[src/rtl/program_sequencer.sv]
// program_sequencer: program counter and return stack feeding opcodes and jump targets to the 1-bit ICU
module program_sequencer #(
  parameter int ADDR_W = 8,
  parameter int STACK_DEPTH = 4,
  localparam int SP_W = $clog2(STACK_DEPTH + 1),
  localparam int IDX_W = STACK_DEPTH > 1 ? $clog2(STACK_DEPTH) : 1
) (
  input  logic              clk,
  input  logic              rst,
  output logic [ADDR_W-1:0] prog_addr,
  input  logic [ADDR_W+3:0] prog_data,
  output logic [3:0]        instruction,
  input  logic              jmp,
  input  logic              rtn,
  input  logic              flag_o,
  input  logic              flag_f,
  input  logic              resume,
  output logic              halted,
  output logic [SP_W-1:0]   sp,
  output logic              stk_err
);
  typedef enum logic {RUN, HALT} state_t;
  state_t state_q, state_d;
  logic [ADDR_W-1:0] pc_q, pc_d;
  logic [SP_W-1:0] sp_q, sp_d;
  logic call_pending_q, call_pending_d;
  logic stk_err_q, stk_err_d;
  logic push;
  logic [ADDR_W-1:0] stack_q [STACK_DEPTH];
  logic [ADDR_W-1:0] operand;
  logic [IDX_W-1:0] top_idx, push_idx;
  assign operand = prog_data[4 +: ADDR_W];
  assign top_idx = IDX_W'(sp_q - SP_W'(1));
  assign push_idx = IDX_W'(sp_q);
  assign prog_addr = pc_q;
  assign instruction = prog_data[3:0];
  assign halted = state_q == HALT;
  assign sp = sp_q;
  assign stk_err = stk_err_q;
  // Next pc, stack pointer and run/halt state from the ICU strobes; the return address pushed is the JMP's own word
  always_comb begin
    state_d = state_q;
    pc_d = pc_q;
    sp_d = sp_q;
    call_pending_d = call_pending_q;
    stk_err_d = stk_err_q;
    push = 1'b0;
    if (state_q == HALT) begin
      if (resume) begin
        pc_d = pc_q + ADDR_W'(1);
        state_d = RUN;
        call_pending_d = 1'b0;
      end
    end else begin
      call_pending_d = flag_f;
      if (flag_o) begin
        state_d = HALT;
      end else if (rtn) begin
        if (sp_q != '0) begin
          pc_d = stack_q[top_idx];
          sp_d = sp_q - SP_W'(1);
        end else begin
          pc_d = pc_q + ADDR_W'(1);
          stk_err_d = 1'b1;
        end
      end else if (jmp) begin
        pc_d = operand;
        if (call_pending_q) begin
          if (sp_q == SP_W'(STACK_DEPTH)) begin
            stk_err_d = 1'b1;
          end else begin
            push = 1'b1;
            sp_d = sp_q + SP_W'(1);
          end
        end
      end else begin
        pc_d = pc_q + ADDR_W'(1);
      end
    end
  end
  // Control registers with synchronous active-low reset
  always_ff @(posedge clk) begin
    if (!rst) begin
      state_q <= RUN;
      pc_q <= '0;
      sp_q <= '0;
      call_pending_q <= 1'b0;
      stk_err_q <= 1'b0;
    end else begin
      state_q <= state_d;
      pc_q <= pc_d;
      sp_q <= sp_d;
      call_pending_q <= call_pending_d;
      stk_err_q <= stk_err_d;
    end
  end
  // Return stack storage; contents are meaningless once sp is reset
  always_ff @(posedge clk) begin
    if (rst && push) stack_q[push_idx] <= pc_q;
  end
endmodule
[config.mk]
export PLATFORM = ihp-sg13g2
export DESIGN_NAME = program_sequencer
export DESIGN_NICKNAME = d
export VERILOG_FILES = /design/src/rtl/program_sequencer.sv
export SDC_FILE = /design/constraint.sdc
export NUM_CORES = 1
export LEC_CHECK = 0
export BUFFER_PORTS_ARGS = -buffer_cell sg13g2_buf_2
export CAP_MARGIN = 20
export CORE_MARGIN = 20
export CORE_UTILIZATION = 61
export DETAILED_ROUTE_END_ITERATION = 10
export PLACE_DENSITY = 0.89
export SLEW_MARGIN = 20
export SYNTH_ARGS = -nofsm -noshare
export SYNTH_HDL_FRONTEND = slang
export SYNTH_SLANG_ARGS = --single-unit
[constraint.sdc]
create_clock -name clk -period 1.9 [get_ports clk]
set_input_delay 0.095 -clock clk [delete_from_list [all_inputs] [get_ports clk]]
set_output_delay 0.095 -clock clk [all_outputs]
set_load 0.03 [all_outputs]
[Word level (Yosys, flattened, before mapping)]
Memory sizes are Yosys's and may differ from the RTL's.
Cells that the tools add are included.
Storage, ports and cells
  register bits after elaboration: 14
  logic and storage cells: 54
  output and inout port bits: 17
  bits in latches: 0
  memory bits (writable): 32
  memory bits (read-only): 0
  memories kept: 1
Cells by class
  mux-type cells: 29
  add/sub/neg operators: 3
  reduce and logical (&&, ||, !) cells: 8
  bitwise logic cells: 2
  shift-type cells: 0
  equality and inequality tests: 6
  order comparisons: 0
  multipliers: 0
  divide/modulo/power cells: 0
Memories
  stack_q: words 4, bits a word 8, read ports 1, clocked after Yosys merged registers in 0, write ports 1, RTL line 29  | logic [ADDR_W-1:0] stack_q [STACK_DEPTH];
Operator list (number)
  $mux 8: 6
  $mux 1: 18
  $mux 3: 5
  $reduce_and 6->1: 2
  $add 8x1->8 const B: 1
  $ne 2x2->1 const B: 3
  $reduce_bool 2->1: 3
  $ne 2x1->1 const B: 2
  $add 3x1->3 const B: 1
  $eq 3x3->1 const B: 1
  $reduce_bool 3->1: 1
  $sub 3x1->3 const B: 1
  $not 1->1: 2
  $reduce_and 2->1: 1
  $logic_and 1x1->1: 1

[Depth between registers and ports, before layout]
  depth in word-level cells: 10
  gate-level depth with buffers: 7

[Worst setup path before layout]
No wires, ideal clock.
  path kind: register to register
  from: reg sp_q[1] (netlist: sp[1])
  to: mem stack_q[2][1]
  path slack: 604 ps
  cell stages (with the launch flop): 6
  data arrival time: 1172 ps
  path buffers: 2
  path through: dfrbpq_1 buf_4 buf_2 inv_1 nor3_2 mux2_1
Between the ends
  cells in the longest elaborated chain, start to end: 10
RTL lines
  from (decl): RTL line 25  | logic [SP_W-1:0] sp_q, sp_d;
  from (signal assigned): RTL line 92  | sp_q <= sp_d;
  $eq 3x3->1: RTL line 69  | if (sp_q == SP_W'(STACK_DEPTH)) begin
  $mux 1: RTL line 69
  $mux 1: RTL line 68  | if (call_pending_q) begin
  $mux 1: RTL line 66  | end else if (jmp) begin
  $mux 1: RTL line 58  | end else if (rtn) begin
  $mux 1: RTL line 56  | if (flag_o) begin
  $mux 1: RTL line 48  | if (state_q == HALT) begin
  $logic_and 1x1->1: RTL line 99  | if (rst && push) stack_q[push_idx] <= pc_q;
  $mux 1: RTL line 99
  $mux 1 (implied by the code): RTL line 99
  to (decl): RTL line 29
Parallel ways exist; a longest one is shown, timed or not.

[Worst setup path after layout]
  from: reg sp_q[1] (netlist: sp[1])
  to: reg pc_q[4] (netlist: prog_addr[4])
Between the ends
  cells in the longest elaborated chain, start to end: 6
  elaborated cells between the ends (all ways): 7
RTL lines
  $sub 3x1->3
  $mem_v2 4x8
  $mux 8 *: RTL line 59  | if (sp_q != '0) begin
  $mux 8 *: RTL line 58
  $mux 8 *: RTL line 56
  $mux 8 *: RTL line 48
  to (signal assigned): RTL line 91  | pc_q <= pc_d;
  to (decl): RTL line 24  | logic [ADDR_W-1:0] pc_q, pc_d;
Every way passes the cells marked *; elsewhere a longest branch is shown, timed or not. The select of a mux whose other input is x is not followed.
A chain may end at the register's enable or synchronous reset.

==> impl_results.md <==
- Drt drc: 0
- Post-Syn Area: 4370 um2
- Status: completed
- Setup crit end: prog_addr[4]
- Number of DRC markers in iteration 0: 123
- CTS Sinks: 46
- Vias per inst: 6.07
- Tapcell Cnt: 0
- CTS tree: built
- Fraction of layout cells with a size suffix above 1: 13.4%
- Worst Skew: 4.65 ps
- Critical R2R Capture: prog_addr[4]
- Post-DP HPWL: 6280 um
- Reg2reg start: sp[1]
- Core area: 6670 um2
- Worst slew pin tran: 494 ps
- Lkg Pwr: 125 nW
- WS Path Type: reg -> reg
- P&R area growth vs syn: 16.6%
- Flops & latches, synth: 46
- GR Util Metal4: 0.151%
- CP Launch Type: register
- Worst-path clk slew: 40 ps
- Worst EP required: 1990 ps
- Initial cell density of the core: 65.5%
- Max-cap violations: 0
- Max-fanout violation count: 0
- Worst Reg-to-Reg Cells: 6
- Hold path depth: 3
- Clock buffer depth: 2
- Die Span Y: 125 um
- CP endpoint kind: register
- GRT Util Overall: 7.52%
- Post-Route WL: 8170 um
- I/O Pins: 36
- Arr. time, crit path: 1660 ps
- Routed Antenna Nets: 0
- Gr ovfl total: 0
- Number of global-route vias before repair: 1906
- Post-cts repair resize count: 0
- Mean Syn Cell Area: 20.0 um2
- Final core utilization: 76.4%
- Via Count: 1850
- Worst-Skew Late Latency: 230 ps
- Fin Hold WS: 44.7 ps
- Crit path from: sp[1]
- Synthesis Warnings: 1
- Pwr Total: 0.00194 W
- Largest net degree at the start of global routing: 9
- GR peak layer: Metal2
- Tcrit/Tclk final: 82.3%
- Worst Path Max Fanout: 8
- Fillers: 282
- Max H-tree Level: 3
- Synth unique cells: 30
- VDD IR max: 2950 uV
- Die W: 125 um
- Crit path time final: 1560 ps
- # port buffers: 27
- First-pass GRT wire length: 12800 um
- R2r setup slk: 340 ps
- Fin. Hold Viols: 0
- Slew Viols, Final: 0
- Root Buffer: buf_4
- Dpl cell area: 4950 um2
- Post-layout nets: 324
- Die area: 15500 um2
- CTS Buf Count: 9
- Worst hold path type: in -> reg
- Setup violators final: 0
- DR pass1 iterations: 4
- WL per Instance: 26.8 um
- RSZ-0062 raised after global routing: false
- FP Rows: 21
- PwrDens: 381 nW/um2
- Final Cell Area: 5090 um2
- Max frequency: 639 MHz
- Global Route Metal2 Usage: 19.8%
- Synth Instances: 218
- Worst slew margin: 80.3%
- # Post-CTS Setup Buffers: 0
- Inserted Diodes: 0
- Sequential fraction of the synthesis area: 51.6%
- Setup TNS: 0 ps
- GP Congestion: 0.479
- CTS Hold Buffers Added: 0
- Metal3 Usage GRT: 11.2%
- Initial antenna violation count: 0
## cell usage after synthesis
cell type	number	share of area [%]
a21o_1	1	0.29
a21oi_1	13	2.7
a221oi_1	5	1.7
a22oi_1	2	0.50
and2_1	1	0.21
and3_1	1	0.29
and4_1	3	1.0
buf_1	9	1.5
buf_2	6	1.2
buf_4	1	0.33
dfrbpq_1	46	52
inv_1	13	1.6
mux2_1	33	14
mux4_1	8	7.0
nand2_1	5	0.83
nand2b_1	8	1.7
nand2b_2	1	0.33
nand3_1	5	1.0
nand3b_1	1	0.29
nand4_1	1	0.25
nor2_1	12	2.0
nor2b_1	5	1.0
nor3_1	11	2.3
nor3_2	3	1.1
nor4_1	3	0.75
o21ai_1	16	3.3
or3_1	2	0.58
tiehi	1	0.17
xnor2_1	1	0.33
xor2_1	1	0.33
## worst min path at each step
stage / slack [ps] / from / to
2_1_floorplan: 180 / rst / stk_err
3_3_place_gp: 190 / prog_data[1] / instruction[1]
3_5_place_dp: 190 / prog_data[1] / instruction[1]
4_1_cts: 30 / flag_f / call_pending_q
5_1_grt: 40 / flag_f / call_pending_q
6_report: 40 / flag_f / call_pending_q
## sequential cells by signal (all words and copies together), names as in the netlist
| register | cells |
|---|---|
| call_pending_q | 1 |
| halted | 1 |
| prog_addr | 8 |
| sp | 3 |
| stack_q | 32 |
| stk_err | 1 |
## cells by family after synthesis
kind of cell | Yosys count | share of synthesized area, %
DFF | 46 | 51.6
buffers and inverters | 29 | 4.70
muxes | 41 | 20.7
other | 1 | 0.166
xor gates and xnor gates | 2 | 0.665
and+or+nand+nor | 62 | 13.7
AOI/OAI and AO/OA | 37 | 8.48
## metal layers
layer / up-vias / wire length, um
Metal4: 2 / 379
Metal2: 835 / 4170
Metal3: 57 / 3620
Metal5: - / 2
Metal1: 956 / -
## cell type report
type | count | area, um2 | area share, %
repair buffers | 47 | 392 | 7.70
multi-input cells | 142 | 1900 | 37.3
clock buffers | 9 | 131 | 2.57
clock inverters | 2 | 10.9 | 0.214
flip-flops and latches | 46 | 2250 | 44.3
inverters | 13 | 70.8 | 1.39
tie cells | 46 | 334 | 6.56
## metrics by stage
step | setup slack, ps | std cells
global placement | 423 | 294
finish | 336 | 305
floorplan | 604 | 263
global route | 270 | 305
CTS | 373 | 305
detailed placement | 394 | 294
## layout by cell type (no fill, tap or decap), drive strengths merged
cell | netlist | layout
nand2b | 9 | 9
xnor2 | 1 | 1
nand3 | 5 | 5
nor4 | 3 | 3
a21o | 1 | 1
o21ai | 16 | 16
and2 | 1 | 1
xor2 | 1 | 1
a22oi | 2 | 2
and3 | 1 | 1
mux2 | 33 | 33
a21oi | 13 | 13
nand4 | 1 | 1
tiehi | 1 | 46
or3 | 2 | 2
nor2 | 12 | 12
dfrbpq | 46 | 46
inv | 13 | 15
nor3 | 14 | 14
nand2 | 5 | 5
nand3b | 1 | 1
and4 | 3 | 3
buf | 16 | 56
nor2b | 5 | 5
mux4 | 8 | 8
a221oi | 5 | 5
## power breakdown
part | internal [W] | switching, W
logic | 0.0000687 | 0.000104
registers | 0.00136 | 0.0000253
clock network | 0.000177 | 0.000208
total | 0.00160 | 0.000338
## critical path, stage by stage (launching register included)
cell	delay, ps
dfrbpq_1	260
buf_2	210
nor2_1	60
a221oi_1	380
buf_1	270
o21ai_1	100
a221oi_1	140
Power figures use the tool's default switching activity.
